`src/rtl/keypad_pkg.sv`:
```
// Shared definitions for the 12-key launchpad keypad scanner: key count,
// code width, mux-order key codes and the scan index successor.
package keypad_pkg;

   localparam int NUM_KEYS = 12;
   localparam int KEY_W    = 4;

   typedef enum logic [KEY_W-1:0] {
      KEY_1     = 4'd0,
      KEY_2     = 4'd1,
      KEY_3     = 4'd2,
      KEY_4     = 4'd3,
      KEY_5     = 4'd4,
      KEY_6     = 4'd5,
      KEY_7     = 4'd6,
      KEY_8     = 4'd7,
      KEY_9     = 4'd8,
      KEY_STAR  = 4'd9,
      KEY_0     = 4'd10,
      KEY_SHARP = 4'd11
   } key_code_e;

   // Next scan index; anything at or beyond the last key folds back to 0
   function automatic logic [KEY_W-1:0] next_key(input logic [KEY_W-1:0] k);
      logic [KEY_W-1:0] n;
      if (k >= KEY_W'(NUM_KEYS - 1)) begin
         n = {KEY_W{1'b0}};
      end else begin
         n = k + KEY_W'(1'b1);
      end
      return n;
   endfunction

endpackage

```
`src/rtl/keypad_evt_fifo.sv`:
```
// Press-event FIFO: first-word-fall-through head register, valid/ready pop,
// and a sticky overflow flag for pushes refused while full.
module keypad_evt_fifo #(
   parameter int WIDTH = 4,
   parameter int DEPTH = 4
) (
   input  logic             clk,
   input  logic             rst_n,
   input  logic             push,
   input  logic [WIDTH-1:0] din,
   input  logic             ready,
   input  logic             clr_ovf,
   output logic             valid,
   output logic [WIDTH-1:0] dout,
   output logic             ovf
);

   localparam int AW = $clog2(DEPTH);
   localparam int CW = AW + 1;

   logic [WIDTH-1:0] mem_r [DEPTH];
   logic [AW-1:0]    rd_ptr_r;
   logic [AW-1:0]    wr_ptr_r;
   logic [AW-1:0]    rd_next_s;
   logic [CW-1:0]    count_r;
   logic [CW-1:0]    remain_s;
   logic [CW-1:0]    count_next_s;
   logic [WIDTH-1:0] dout_r;
   logic [WIDTH-1:0] head_next_s;
   logic             valid_r;
   logic             ovf_r;
   logic             pop_s;
   logic             full_s;
   logic             push_ok_s;
   logic             ovf_set_s;

   // Qualify pop/push and pick the head the output register shows next
   always_comb begin
      pop_s        = valid_r & ready;
      full_s       = (count_r == CW'(DEPTH));
      push_ok_s    = push & (~full_s | pop_s);
      ovf_set_s    = push & full_s & ~pop_s;
      rd_next_s    = rd_ptr_r + AW'(pop_s);
      remain_s     = count_r - CW'(pop_s);
      count_next_s = remain_s + CW'(push_ok_s);
      head_next_s  = dout_r;
      if (remain_s != {CW{1'b0}}) begin
         head_next_s = mem_r[rd_next_s];
      end else if (push_ok_s) begin
         head_next_s = din;
      end else begin
         head_next_s = dout_r;
      end
   end

   // Storage, pointers, registered head/valid and sticky overflow (set wins)
   always_ff @(posedge clk or negedge rst_n) begin
      if (!rst_n) begin
         for (int i = 0; i < DEPTH; i++) begin
            mem_r[i] <= {WIDTH{1'b0}};
         end
         rd_ptr_r <= {AW{1'b0}};
         wr_ptr_r <= {AW{1'b0}};
         count_r  <= {CW{1'b0}};
         dout_r   <= {WIDTH{1'b0}};
         valid_r  <= 1'b0;
         ovf_r    <= 1'b0;
      end else begin
         if (push_ok_s) begin
            mem_r[wr_ptr_r] <= din;
            wr_ptr_r        <= wr_ptr_r + AW'(1'b1);
         end
         rd_ptr_r <= rd_next_s;
         count_r  <= count_next_s;
         dout_r   <= head_next_s;
         valid_r  <= (count_next_s != {CW{1'b0}});
         if (ovf_set_s) begin
            ovf_r <= 1'b1;
         end else if (clr_ovf) begin
            ovf_r <= 1'b0;
         end
      end
   end

   assign valid = valid_r;
   assign dout  = dout_r;
   assign ovf   = ovf_r;

endmodule

```
`src/rtl/keypad_scan_ctrl.sv`:
```
// Keypad scan sequencer: steps the key-mux index, debounces each key on its
// own visit and queues a key code for every debounced press.
module keypad_scan_ctrl
   import keypad_pkg::*;
#(
   parameter int SCAN_DIV   = 10,
   parameter int DEB_CNT    = 3,
   parameter int FIFO_DEPTH = 4
) (
   input  logic                CLK,
   input  logic                RST,
   input  logic                EN,
   input  logic                KEY_IN,
   output logic [KEY_W-1:0]    SEL,
   output logic [NUM_KEYS-1:0] KEY_HELD,
   output logic                KEY_VALID,
   output logic [KEY_W-1:0]    KEY_CODE,
   input  logic                KEY_READY,
   output logic                OVF,
   input  logic                CLR_OVF
);

   localparam int PW = $clog2(SCAN_DIV);
   localparam int CW = $clog2(DEB_CNT + 1);

   logic [PW-1:0]       presc_r;
   logic [KEY_W-1:0]    sel_r;
   logic [CW-1:0]       cnt_r [NUM_KEYS];
   logic [NUM_KEYS-1:0] held_r;
   logic                push_r;
   logic [KEY_W-1:0]    push_code_r;

   logic                tc_s;
   logic                cur_held_s;
   logic [CW-1:0]       cnt_inc_s;
   logic [CW-1:0]       cnt_new_s;
   logic                flip_s;

   // Debounce decision for the key currently on the mux
   always_comb begin
      tc_s       = EN && (presc_r == PW'(SCAN_DIV - 1));
      cur_held_s = held_r[sel_r];
      cnt_inc_s  = cnt_r[sel_r] + CW'(1'b1);
      cnt_new_s  = {CW{1'b0}};
      flip_s     = 1'b0;
      if (KEY_IN == cur_held_s) begin
         cnt_new_s = {CW{1'b0}};
         flip_s    = 1'b0;
      end else if (cnt_inc_s == CW'(DEB_CNT)) begin
         cnt_new_s = {CW{1'b0}};
         flip_s    = 1'b1;
      end else begin
         cnt_new_s = cnt_inc_s;
         flip_s    = 1'b0;
      end
   end

   // Prescaler, scan index, debounce array and the one-cycle push request
   always_ff @(posedge CLK or negedge RST) begin
      if (!RST) begin
         presc_r     <= {PW{1'b0}};
         sel_r       <= {KEY_W{1'b0}};
         held_r      <= {NUM_KEYS{1'b0}};
         push_r      <= 1'b0;
         push_code_r <= {KEY_W{1'b0}};
         for (int i = 0; i < NUM_KEYS; i++) begin
            cnt_r[i] <= {CW{1'b0}};
         end
      end else begin
         push_r <= 1'b0;
         if (tc_s) begin
            presc_r      <= {PW{1'b0}};
            sel_r        <= next_key(sel_r);
            cnt_r[sel_r] <= cnt_new_s;
            if (flip_s) begin
               held_r[sel_r] <= ~cur_held_s;
               // Only the press edge queues an event; releases stay silent
               push_r        <= ~cur_held_s;
               push_code_r   <= sel_r;
            end
         end else if (EN) begin
            presc_r <= presc_r + PW'(1'b1);
         end
      end
   end

   keypad_evt_fifo #(
      .WIDTH (KEY_W),
      .DEPTH (FIFO_DEPTH)
   ) u_evt_fifo (
      .clk     (CLK),
      .rst_n   (RST),
      .push    (push_r),
      .din     (push_code_r),
      .ready   (KEY_READY),
      .clr_ovf (CLR_OVF),
      .valid   (KEY_VALID),
      .dout    (KEY_CODE),
      .ovf     (OVF)
   );

   assign SEL      = sel_r;
   assign KEY_HELD = held_r;

endmodule

```
`config.mk`:
```
export PLATFORM = asap7
export DESIGN_NAME = keypad_scan_ctrl
export DESIGN_NICKNAME = d
export VERILOG_FILES = /design/src/rtl/keypad_pkg.sv /design/src/rtl/keypad_evt_fifo.sv /design/src/rtl/keypad_scan_ctrl.sv
export SDC_FILE = /design/constraint.sdc
export NUM_CORES = 1
export LEC_CHECK = 0
export BUFFER_PORTS_ARGS = -buffer_cell BUFx2_ASAP7_75t_R
export CAP_MARGIN = 5
export CORE_MARGIN = 1
export CORE_UTILIZATION = 45
export CORNER = TC
export DETAILED_ROUTE_END_ITERATION = 12
export PLACE_DENSITY = 0.7
export RECOVER_POWER = 50
export SETUP_SLACK_MARGIN = 10.0
export SYNTH_ARGS = -nofsm -noshare
export SYNTH_HDL_FRONTEND = slang
export SYNTH_HIERARCHICAL = 1
export SYNTH_MINIMUM_KEEP_SIZE = 0
export SYNTH_SLANG_ARGS = --single-unit
```
`constraint.sdc`:
```
# times in ps, capacitances in fF
create_clock -name CLK -period 470 [get_ports CLK]
set_input_delay 94 -clock CLK [delete_from_list [all_inputs] [get_ports CLK]]
set_output_delay 94 -clock CLK [all_outputs]
set_load 3 [all_outputs]
```
==> metrics.md, run 1 <==
| Metric | Value |
|---|---|
| ANT nets after route | `0` |
| DRC | `0` |
| Worst IR Drop VDD | `0.00317 V` |
| Worst Setup Start Kind | `register` |
| Worst reg2reg path depth | `8` |
| Filler cells | `approximately 750` |
| Clock sink count | `78` |
| Mean post-synth cell area | `0.138 um^2` |
| Critical Path End Type | `register` |
| TNS Setup | `0 ps` |
| Ant diodes | `0` |
| GRT Total Usage | `8.14%` |
| Dpl cells | `653` |
| WL final | `approximately 1.3 mm` |
| H-tree depth | `3` |
| Setup Buffers After CTS | `0` |
| Root Driver | `BUFx4` |
| FFs w/ async S/R, synth | `100%` |
| IO Port Bufs | `27` |
| WP data arrival | `441 ps` |
| Data required, critical path | `516 ps` |
| Synthesized cell area | `around 67 um^2` |
| Initial DRT Pass Iterations | `4` |
| Design Power | `786 uW` |
| GPL Wtd Cong | `between 0.5 and 0.6` |
| Vias in the first global route | `4241` |
| Multi-input gate area | `31.7 um^2` |
| Core Util, Final | `51.6%` |
| Final setup viols | `0` |
| Yosys cell types | `33` |
| Yosys warnings | `33` |
| Drt first-iter violations | `120` |
| Cts hold-fix bufs | `0` |
| CTS resizes | `0` |
| Design area | `74.2 um^2` |
| Synth Flop Type | `DFFASRHQNx1` |
| Slew Viols, Final | `0` |
| Top-count cell post-synth | `DFFASRHQNx1` |
| Rel. slew slack | `38.8%` |
| Unrepaired setup endpoints after global routing | `no` |
| Pleak | `55.0 nW` |
| Storage cell area | `29.6 um^2` |
| Sequential fraction of the synthesis area | `44.4%` |
| Clock Tree Buf Depth | `2` |
| Share of cells above drive strength 1 | `around a quarter` |
| Tmin final | `395 ps` |
| Layout Area Growth over Synthesis | `11.5%` |
| # nets final | `a little under 600` |
| Floorplan row count | `44` |
| Flop2flop setup slack | `75 ps` |
| Vias per inst | `6.88` |
| CTS clock-pin slew for the worst setup and hold paths | `roughly 24 ps` |
| R2R Path End | `KEY_HELD[10]$_DFFE_PN0P_` |
| CP startpoint | `SEL[1]$_DFFE_PN0P_` |
| Highest clock rate | `around 2500 MHz` |
| Crit path max fanout | `41` |
| Worst Tran Pin Value | `196 ps` |
| Die outline width | `around 14 um` |
| #FFs+latches synth | `78` |
| Initial core utilization | `46.3%` |
| Top cells by count, synth | `DFFASRHQNx1, INVx1, AO21x1` |
| Worst Skew | `slightly below 4 ps` |
| Crit path kind | `reg -> reg` |
| Power density cells | `10600 nW/um^2` |
| RR Startpoint | `SEL[1]$_DFFE_PN0P_` |
| Vias post-DR | `between 4000 and 5000` |
| Chip height | `14.2 um` |
| CTS tree | `built` |
| Outcome | `completed` |
| Core Box Area | `144 um^2` |
| Final non-filler cell total | `669` |
| Slack of the critical path | `75.1 ps` |
| Routed len/inst | `1.88 um` |
| Worst Hold Class | `in -> async` |
| Num CTS Buffers | `9` |
| DP Area | `72.5 um^2` |
| Die ar. | `201 um^2` |
| Max_cap viols | `0` |
| Ranking of synthesized cells by area | `DFFASRHQNx1, AO21x1, NAND2x1` |
| Ratio of final minimum period to clock period | `84.0%` |
| Congestion Overflow GR | `0` |
| DP HPWL | `887 um` |
| Largest net degree at the start of global routing | `45` |
| Synth top area share | `44.4%` |
| Synth area leader | `DFFASRHQNx1` |
| Num ports | `28` |
| Final Hold Fails | `0` |
| Worst-Skew Late Latency | `~64 ps` |
| Cells after Synth | `482` |
| Hold slack | `between 50 and 60 ps` |
| First-pass GRT wire length | `2.08 mm` |
| Post-Place Worst Slack | `77.9 ps` |
placed cells by master, fill, tap and decap left out, drive strengths merged, types with 18 or more instances in the layout:
cell / Yosys / layout
OA21: 26 / 26
AO21: 55 / 55
AND2: 25 / 25
TIEHI: 2 / 78
INV: 60 / 62
NAND2: 45 / 45
BUF: 25 / 46
DFFASRHQN: 78 / 78
OAI21: 18 / 18
NOR2: 32 / 32
worst max path at each step:
| stage | endpoint | slack [ps] | cells after the start |
|---|---|---|---|
| after floorplan | KEY_HELD[4]$_DFFE_PN0P_ | 121 | 9 |
| after global placement | KEY_HELD[9]$_DFFE_PN0P_ | 83 | 8 |
| after detailed placement | KEY_HELD[10]$_DFFE_PN0P_ | 78 | 8 |
| after CTS | KEY_HELD[9]$_DFFE_PN0P_ | 80 | 8 |
| after global routing | KEY_HELD[10]$_DFFE_PN0P_ | 62 | 8 |
| final | KEY_HELD[10]$_DFFE_PN0P_ | 75 | 8 |
sequential cells by signal, indices dropped and copies added, names as in the netlist:
register and cells:
cnt_r 24, presc_r 4, push_r 1, SEL 4
KEY_HELD 12, u_evt_fifo/mem_r 16, u_evt_fifo/rd_ptr_r 2, u_evt_fifo/ovf 1
u_evt_fifo/valid 1, u_evt_fifo/wr_ptr_r 2, u_evt_fifo/count_r 3, u_evt_fifo/dout 4
push_code_r 4
power by group:
group | internal (mW) | switching [mW] | total [mW]
clock | 0.0650 | 0.0663 | 0.131
combinational | 0.163 | 0.203 | 0.366
sequential | 0.237 | 0.0510 | 0.288
routing by layer:
metal | track usage (%) | wire (um) | up-vias
M4 | 2.40 | 107 | 33
M3 | 15.5 | 608 | 248
M6 | 0 | 0 | 0
M7 | 0 | 0 | -
M5 | 2.25 | 30 | 0
M2 | 19.8 | 508 | 2571
M1 | - | - | 1748
cells by family after synthesis:
logic type	synth area share, %
compound gates	21.6
flops	44.4
simple gates	24.2
buf+inv	7.73
xor+xnor	1.95
other cells	0.131
final cells by class:
class	instances	area share, %
Tie cell	78	4.60
Tap cell	88	3.46
Clock inverter	2	0.197
Inverter	60	3.60
Multi-Input combinational cell	317	42.8
Sequential cell	78	39.9
Timing Repair Buffer	32	3.30
Clock buffer	14	2.22
critical path, cell delays in order, from the launching register on:
cell and delay (ps):
DFFASRHQNx1 64, BUFx6f 38, INVx1 59, AO211x2 42
AND4x1 37, OA31x2 33, NAND2x1 35, OR4x1 52
OAI21x1 10
(Power assumes the default switching activity.)
==> run 2, diff against run 1 <==
- PLACE_DENSITY: 0.7 -> 0.72
- clock period: 470 -> 350 ps (I/O delays scaled with it)
==> run 2 against run 1 <==
Non-clock buffer count increased by 19. Count of clock-buffer cells in the layout decreased by 3. Via count increased by 4.4%. Clock skew increased by 1.3 ps. Core utilization increased by 1.8 points. Design area increased by 3.4%. Cell count increased by 3.0%. Register-to-register slack got worse by 71 ps. Fmax increased by 14%. Power increased by 40%. Flip-flop and latch count unchanged. Routed wire length increased by 3.3%. Critical path type unchanged. Largest cell class unchanged. Highest routed layer unchanged.
==> metrics.md, run 2 (synthesis gave the netlist of run 1 again) <==
| Metric | Value |
|---|---|
| Congestion Overflow GR | `0 (unchanged)` |
| Pleak | `60.2 nW (was 55.0 nW)` |
| Initial core utilization | `46.3% (unchanged)` |
| Tmin final | `346 ps (was 395 ps)` |
| Worst Setup Start Kind | `register (unchanged)` |
| Largest Register | `cnt_r (unchanged)` |
| CTS tree | `built (unchanged)` |
| Floorplan row count | `44 (unchanged)` |
| Data required, critical path | `397 ps (was 516 ps)` |
| Worst path bufs/invs | `2 (unchanged)` |
| Num ports | `28 (unchanged)` |
| Worst Hold Class | `in -> async (unchanged)` |
| Vias per inst | `6.97 (was 6.88)` |
| Ant diodes | `0 (unchanged)` |
| Highest clock rate | `2890 MHz (was 2530 MHz)` |
| CTS clock-pin slew for the worst setup and hold paths | `27 ps (was 24 ps)` |
| Clock Tree Buf Depth | `2 (unchanged)` |
| Post-Place Worst Slack | `1.84 ps (was 77.9 ps)` |
| Outcome | `completed (unchanged)` |
| Share of cells above drive strength 1 | `27.3% (was 24.3%)` |
| Dpl cells | `665 (was 653)` |
| Critical Path Slowest Stage Cell | `DFFASRHQNx1 (unchanged)` |
| DP HPWL | `901 um (was 887 um)` |
| Slew Viols, Final | `0 (unchanged)` |
| Layout Area Growth over Synthesis | `15.3% (was 11.5%)` |
| Critical Path End Type | `register (unchanged)` |
| # nets final | `602 (was 582)` |
| DRC | `0 (unchanged)` |
| Worst-Skew Late Latency | `66 ps (was 64 ps)` |
| Rel. slew slack | `34.5% (was 38.8%)` |
| RR Startpoint | `SEL[1]$_DFFE_PN0P_ (unchanged)` |
| Storage cell area | `29.6 um^2 (unchanged)` |
| Slack of the critical path | `4.12 ps (was 75.1 ps)` |
| GPL Wtd Cong | `0.548 (was 0.542)` |
| Initial DRT Pass Iterations | `5 (was 4)` |
| Unrepaired setup endpoints after global routing | `yes (was no)` |
| Chip height | `14.2 um (unchanged)` |
| Max reg flops | `24 (unchanged)` |
| TNS Setup | `0 ps (unchanged)` |
| Vias in the first global route | `4209 (was 4241)` |
| Num CTS Buffers | `9 (unchanged)` |
| Die outline width | `14.2 um (unchanged)` |
| Design area | `76.7 um^2 (was 74.2 um^2)` |
| Max_cap viols | `0 (unchanged)` |
| Crit path cell chain | `BUFx3 -> BUFx12f -> AND2x4 -> AO211x2 -> AND4x1 -> OA31x2 -> NAND2x2 -> OR4x1 -> OAI21x1 (was BUFx6f -> INVx1 -> AO211x2 -> AND4x1 -> OA31x2 -> NAND2x1 -> OR4x1 -> OAI21x1)` |
| Worst IR Drop VDD | `0.00465 V (was 0.00317 V)` |
| Die ar. | `201 um^2 (unchanged)` |
| Final setup viols | `0 (unchanged)` |
| Crit path kind | `reg -> reg (unchanged)` |
| Ratio of final minimum period to clock period | `98.8% (was 84.0%)` |
| Worst reg2reg path depth | `9 (was 8)` |
| Worst Skew | `5.22 ps (was 3.89 ps)` |
| Clock sink count | `78 (unchanged)` |
| R2R Path End | `KEY_HELD[9]$_DFFE_PN0P_ (was KEY_HELD[10]$_DFFE_PN0P_)` |
| Filler cells | `739 (was 746)` |
| Crit path max fanout | `13 (was 41)` |
| Power density cells | `14400 nW/um^2 (was 10600 nW/um^2)` |
| Multi-input gate area | `32.2 um^2 (was 31.7 um^2)` |
| Worst Tran Pin Value | `210 ps (was 196 ps)` |
| Largest net degree at the start of global routing | `49 (was 45)` |
| CP top delay family | `simple AND/OR/NAND/NOR gates (unchanged)` |
| Vias post-DR | `4802 (was 4600)` |
| Delay of the slowest critical-path stage | `76 ps (was 64 ps)` |
| Core Util, Final | `53.4% (was 51.6%)` |
| Cts hold-fix bufs | `0 (unchanged)` |
| DP Area | `73.8 um^2 (was 72.5 um^2)` |
| First-pass GRT wire length | `2.06 mm (was 2.08 mm)` |
| Flop2flop setup slack | `4 ps (was 75 ps)` |
| WP data arrival | `393 ps (was 441 ps)` |
| Most frequent cells in the layout | `DFFASRHQNx1, TIEHIx1, INVx1 (unchanged)` |
| WL final | `1.30 mm (was 1.26 mm)` |
| Core Box Area | `144 um^2 (unchanged)` |
| Routed len/inst | `1.88 um (about the same)` |
| IO Port Bufs | `27 (unchanged)` |
| ANT nets after route | `0 (unchanged)` |
| H-tree depth | `3 (unchanged)` |
| GRT Total Usage | `8.12% (was 8.14%)` |
| Final Hold Fails | `0 (unchanged)` |
| Final non-filler cell total | `689 (was 669)` |
| Drt first-iter violations | `126 (was 120)` |
| Root Driver | `BUFx4 (unchanged)` |
-- run 2: cell types whose count changed in the layout (fill, tap and decap cells not counted), moves of 2 or more --
| cell | delta |
|---|---|
| BUFx6f | +3 |
| BUFx3 | +11 |
| AND2x2 | -2 |
| BUFx4f | +2 |
| INVx4 | +3 |
| AND2x4 | +2 |
| INVx6 | +2 |
-- run 2: routing by layer --
layer | vias up | track usage (%) | wire (um)
M1 | 1789 | - | -
M2 | 2685 | 20.2 | 515
M3 | 298 | 15.1 | 619
M5 | 0 | 2.52 | 32
M6 | 0 | 0 | 0
M4 | 30 | 2.26 | 130
M7 | - | 0 | 0
-- run 2: worst max-delay path by stage --
| stage | start | to | slack, ps | depth (start not counted) |
|---|---|---|---|---|
| after floorplan | SEL[1]$_DFFE_PN0P_ | KEY_HELD[5]$_DFFE_PN0P_ | 5 | 9 |
| after global placement | SEL[1]$_DFFE_PN0P_ | KEY_HELD[9]$_DFFE_PN0P_ | 8 | 8 |
| after detailed placement | SEL[1]$_DFFE_PN0P_ | KEY_HELD[8]$_DFFE_PN0P_ | 2 | 9 |
| after CTS | SEL[0]$_DFFE_PN0P_ | cnt_r[10]$_DFFE_PN0P_ | 7 | 8 |
| after global routing | SEL[1]$_DFFE_PN0P_ | KEY_HELD[4]$_DFFE_PN0P_ | -0.6 | 9 |
| final | SEL[1]$_DFFE_PN0P_ | KEY_HELD[9]$_DFFE_PN0P_ | 4 | 9 |
-- run 2: power by group --
group	internal [mW]	total (mW)	switching [mW]
combinational	0.252	0.548	0.296
sequential	0.318	0.378	0.0600
clock	0.0758	0.176	0.100
total	0.647	1.10	0.457
-- run 2: through the flow --
stage                     total power, mW  hold WS [ps]
after CTS                            1.08          25.2
after global placement              0.899          56.6
after detailed placement            0.903          56.6
final                                1.10          25.3
after floorplan                     0.830          48.8
after global routing                 1.14          23.3
-- run 2: cell type report --
cell class / count / area share, %
Timing Repair Buffer: 51 / 5.85
Clock inverter: 5 / 0.646
Sequential cell: 78 / 38.5
Tap cell: 88 / 3.34
Multi-Input combinational cell: 318 / 42.0
Tie cell: 78 / 4.45
Inverter: 60 / 3.52
Clock buffer: 11 / 1.69
-- run 2: repair_timing --
item / 4_1_cts / 5_1_grt
gates cloned: 0 / 4
setup endpoints to repair: 37 / 40
setup buffers: 3 / 1
resized for setup: 2 / 11
hold endpoints to repair: 0 / 0
pin swaps: 0 / 6
==> run 3, diff against run 2 <==
- PLACE_DENSITY: 0.72 -> 0.66
==> run 3 against run 2 <==
The run now ends with setup timing unresolved. First-iteration DRC count is 18% lower. Cell count is 2.2% higher. Hold slack worse by 9.4 ps.
==> metrics.md, run 3 (synthesis gave the netlist of run 1 again) <==
| Metric | Value |
|---|---|
| Highest clock rate | `2840 MHz (was 2890 MHz)` |
| Worst IR Drop VDD | `0.00411 V (was 0.00465 V)` |
| Max reg flops | `24 (unchanged)` |
| Crit path kind | `reg -> reg (unchanged)` |
| WP data arrival | `399 ps (was 393 ps)` |
| GPL Wtd Cong | `0.555 (was 0.548)` |
| Hold slack | `15.9 ps (was 25.3 ps)` |
| Crit path max fanout | `7 (was 13)` |
| Layout Area Growth over Synthesis | `18.8% (was 15.3%)` |
| DP Area | `74.1 um^2 (was 73.8 um^2)` |
| Drt first-iter violations | `103 (was 126)` |
| Congestion Overflow GR | `0 (unchanged)` |
| Vias in the first global route | `4096 (was 4209)` |
| RR Startpoint | `SEL[1]$_DFFE_PN0P_ (unchanged)` |
| Core Box Area | `144 um^2 (unchanged)` |
| Initial DRT Pass Iterations | `3 (was 5)` |
| Worst Hold Class | `in -> async (unchanged)` |
| Die outline width | `14.2 um (unchanged)` |
| Tmin final | `352 ps (was 346 ps)` |
| Vias post-DR | `4821 (was 4802)` |
| H-tree depth | `3 (unchanged)` |
| Num ports | `28 (unchanged)` |
| Final non-filler cell total | `704 (was 689)` |
| WL final | `1.36 mm (was 1.30 mm)` |
| IO Port Bufs | `27 (unchanged)` |
| Rel. slew slack | `54.2% (was 34.5%)` |
| Power density cells | `14400 nW/um^2 (about the same)` |
| # nets final | `617 (was 602)` |
| Worst-Skew Late Latency | `66 ps (about the same)` |
| Routed len/inst | `1.93 um (was 1.88 um)` |
| Unrepaired setup endpoints after global routing | `yes (unchanged)` |
| Clock sink count | `78 (unchanged)` |
| Ratio of final minimum period to clock period | `101% (was 98.8%)` |
| Data required, critical path | `397 ps (about the same)` |
| DRC | `0 (unchanged)` |
| Flop2flop setup slack | `-2 ps (was 4 ps)` |
| CTS clock-pin slew for the worst setup and hold paths | `26 ps (was 27 ps)` |
| Ant diodes | `0 (unchanged)` |
| Clock Tree Buf Depth | `2 (unchanged)` |
| Num CTS Buffers | `9 (unchanged)` |
| Max_cap viols | `0 (unchanged)` |
| R2R Path End | `KEY_HELD[3]$_DFFE_PN0P_ (was KEY_HELD[9]$_DFFE_PN0P_)` |
| Pleak | `63.5 nW (was 60.2 nW)` |
| Root Driver | `BUFx4 (unchanged)` |
| Largest net degree at the start of global routing | `35 (was 49)` |
| Design Power | `1.14 mW (was 1.10 mW)` |
| Worst Skew | `4.43 ps (was 5.22 ps)` |
| Worst Tran Pin Value | `147 ps (was 210 ps)` |
| Worst Setup Start Kind | `register (unchanged)` |
| CTS tree | `built (unchanged)` |
| Failing checks | `setup timing` |
| Dpl cells | `668 (was 665)` |
| Slew Viols, Final | `0 (unchanged)` |
| Die ar. | `201 um^2 (unchanged)` |
| Final setup viols | `2 (was 0)` |
| Filler cells | `743 (was 739)` |
| Final Hold Fails | `0 (unchanged)` |
| Share of cells above drive strength 1 | `29.7% (was 27.3%)` |
| Vias per inst | `6.85 (was 6.97)` |
| Most frequent cells in the layout | `DFFASRHQNx1, TIEHIx1, INVx1, AO21x1, NAND2x1 (was DFFASRHQNx1, TIEHIx1, INVx1)` |
| Largest Register | `cnt_r (unchanged)` |
| ANT nets after route | `0 (unchanged)` |
| Initial core utilization | `46.3% (unchanged)` |
| Critical Path End Type | `register (unchanged)` |
| Outcome | `finished with violations (was completed)` |
| GRT Total Usage | `8.22% (was 8.12%)` |
| DP HPWL | `944 um (was 901 um)` |
| Slack of the critical path | `-2.19 ps (was 4.12 ps)` |
| Floorplan row count | `44 (unchanged)` |
| Worst reg2reg path depth | `10 (was 9)` |
| Design area | `79.0 um^2 (was 76.7 um^2)` |
| Chip height | `14.2 um (unchanged)` |
| Core Util, Final | `55.0% (was 53.4%)` |
| First-pass GRT wire length | `2.07 mm (was 2.06 mm)` |
## run 3: cell count changes in the layout (fill, tap and decap cells not counted), moves of 2 or more
cell / previous run / this run
AND5x2: 0 / 3
BUFx3: 14 / 20
INVx6: 2 / 0
BUFx2: 30 / 32
AND5x1: 3 / 0
BUFx6f: 4 / 10
OR2x6: 0 / 2
INVx2: 3 / 5
AND2x2: 21 / 23
## run 3: worst max-delay path: stages (launching register included)
cell	delay [ps]
DFFASRHQNx1	63
BUFx6f	24
BUFx6f	19
NAND2x1	9
OA211x2	36
OR3x1	28
OA211x2	43
BUFx3	24
OR2x6	30
OR4x1	44
OAI21x1	11
## run 3: how the worst max path moves through the flow
| stage | start | to | slack [ps] |
|---|---|---|---|
| 6_report | SEL[1]$_DFFE_PN0P_ | KEY_HELD[3]$_DFFE_PN0P_ | -2 |
| 4_1_cts | SEL[1]$_DFFE_PN0P_ | KEY_HELD[3]$_DFFE_PN0P_ | 4 |
| 5_1_grt | SEL[1]$_DFFE_PN0P_ | KEY_HELD[3]$_DFFE_PN0P_ | -5 |
| 3_3_place_gp | SEL[1]$_DFFE_PN0P_ | KEY_HELD[3]$_DFFE_PN0P_ | 4 |
| 3_5_place_dp | SEL[1]$_DFFE_PN0P_ | KEY_HELD[4]$_DFFE_PN0P_ | 2 |
| 2_1_floorplan | SEL[1]$_DFFE_PN0P_ | KEY_HELD[5]$_DFFE_PN0P_ | 5 |
## run 3: what timing repair did
item                       CTS  global route
setup endpoints to repair   29            41
hold buffers                 0             0
gates resized for setup      1            21
gates cloned                 0             7
pin swaps                    0            13
setup buffers                0            13
## run 3: cell type report
| class | count | area (um^2) | area share (%) |
|---|---|---|---|
| inverters | 60 | 2.70 | 3.41 |
| clock buffers | 10 | 1.09 | 1.38 |
| tie cells | 78 | 3.41 | 4.32 |
| flip-flops and latches | 78 | 29.6 | 37.4 |
| clock inverters | 6 | 0.744 | 0.941 |
| well taps | 88 | 2.57 | 3.25 |
| multi-input cells | 320 | 33.0 | 41.8 |
| repair buffers | 64 | 5.92 | 7.49 |
## run 3: routing by layer
metal / up-vias / track usage (%) / wire length, um
M1: 1821 / - / -
M2: 2705 / 21.1 / 573
M3: 266 / 15.1 / 639
M4: 29 / 1.77 / 115
M5: 0 / 2.50 / 29
M6: 0 / 0 / 0
M7: - / 0 / 0
## run 3: report_power, final
| part | switching, mW | internal [mW] |
|---|---|---|
| clock | 0.102 | 0.0648 |
| sequential | 0.0561 | 0.318 |
| combinational | 0.319 | 0.281 |
## run 3: stage by stage
| stage | worst slack (ps) | setup TNS, ps |
|---|---|---|
| after detailed placement | 1.96 | 0 |
| after floorplan | 4.80 | 0 |
| after CTS | 4.10 | 0 |
| after global placement | 4.01 | 0 |
| after global routing | -5.47 | -41.1 |
| final | -2.19 | -3.00 |
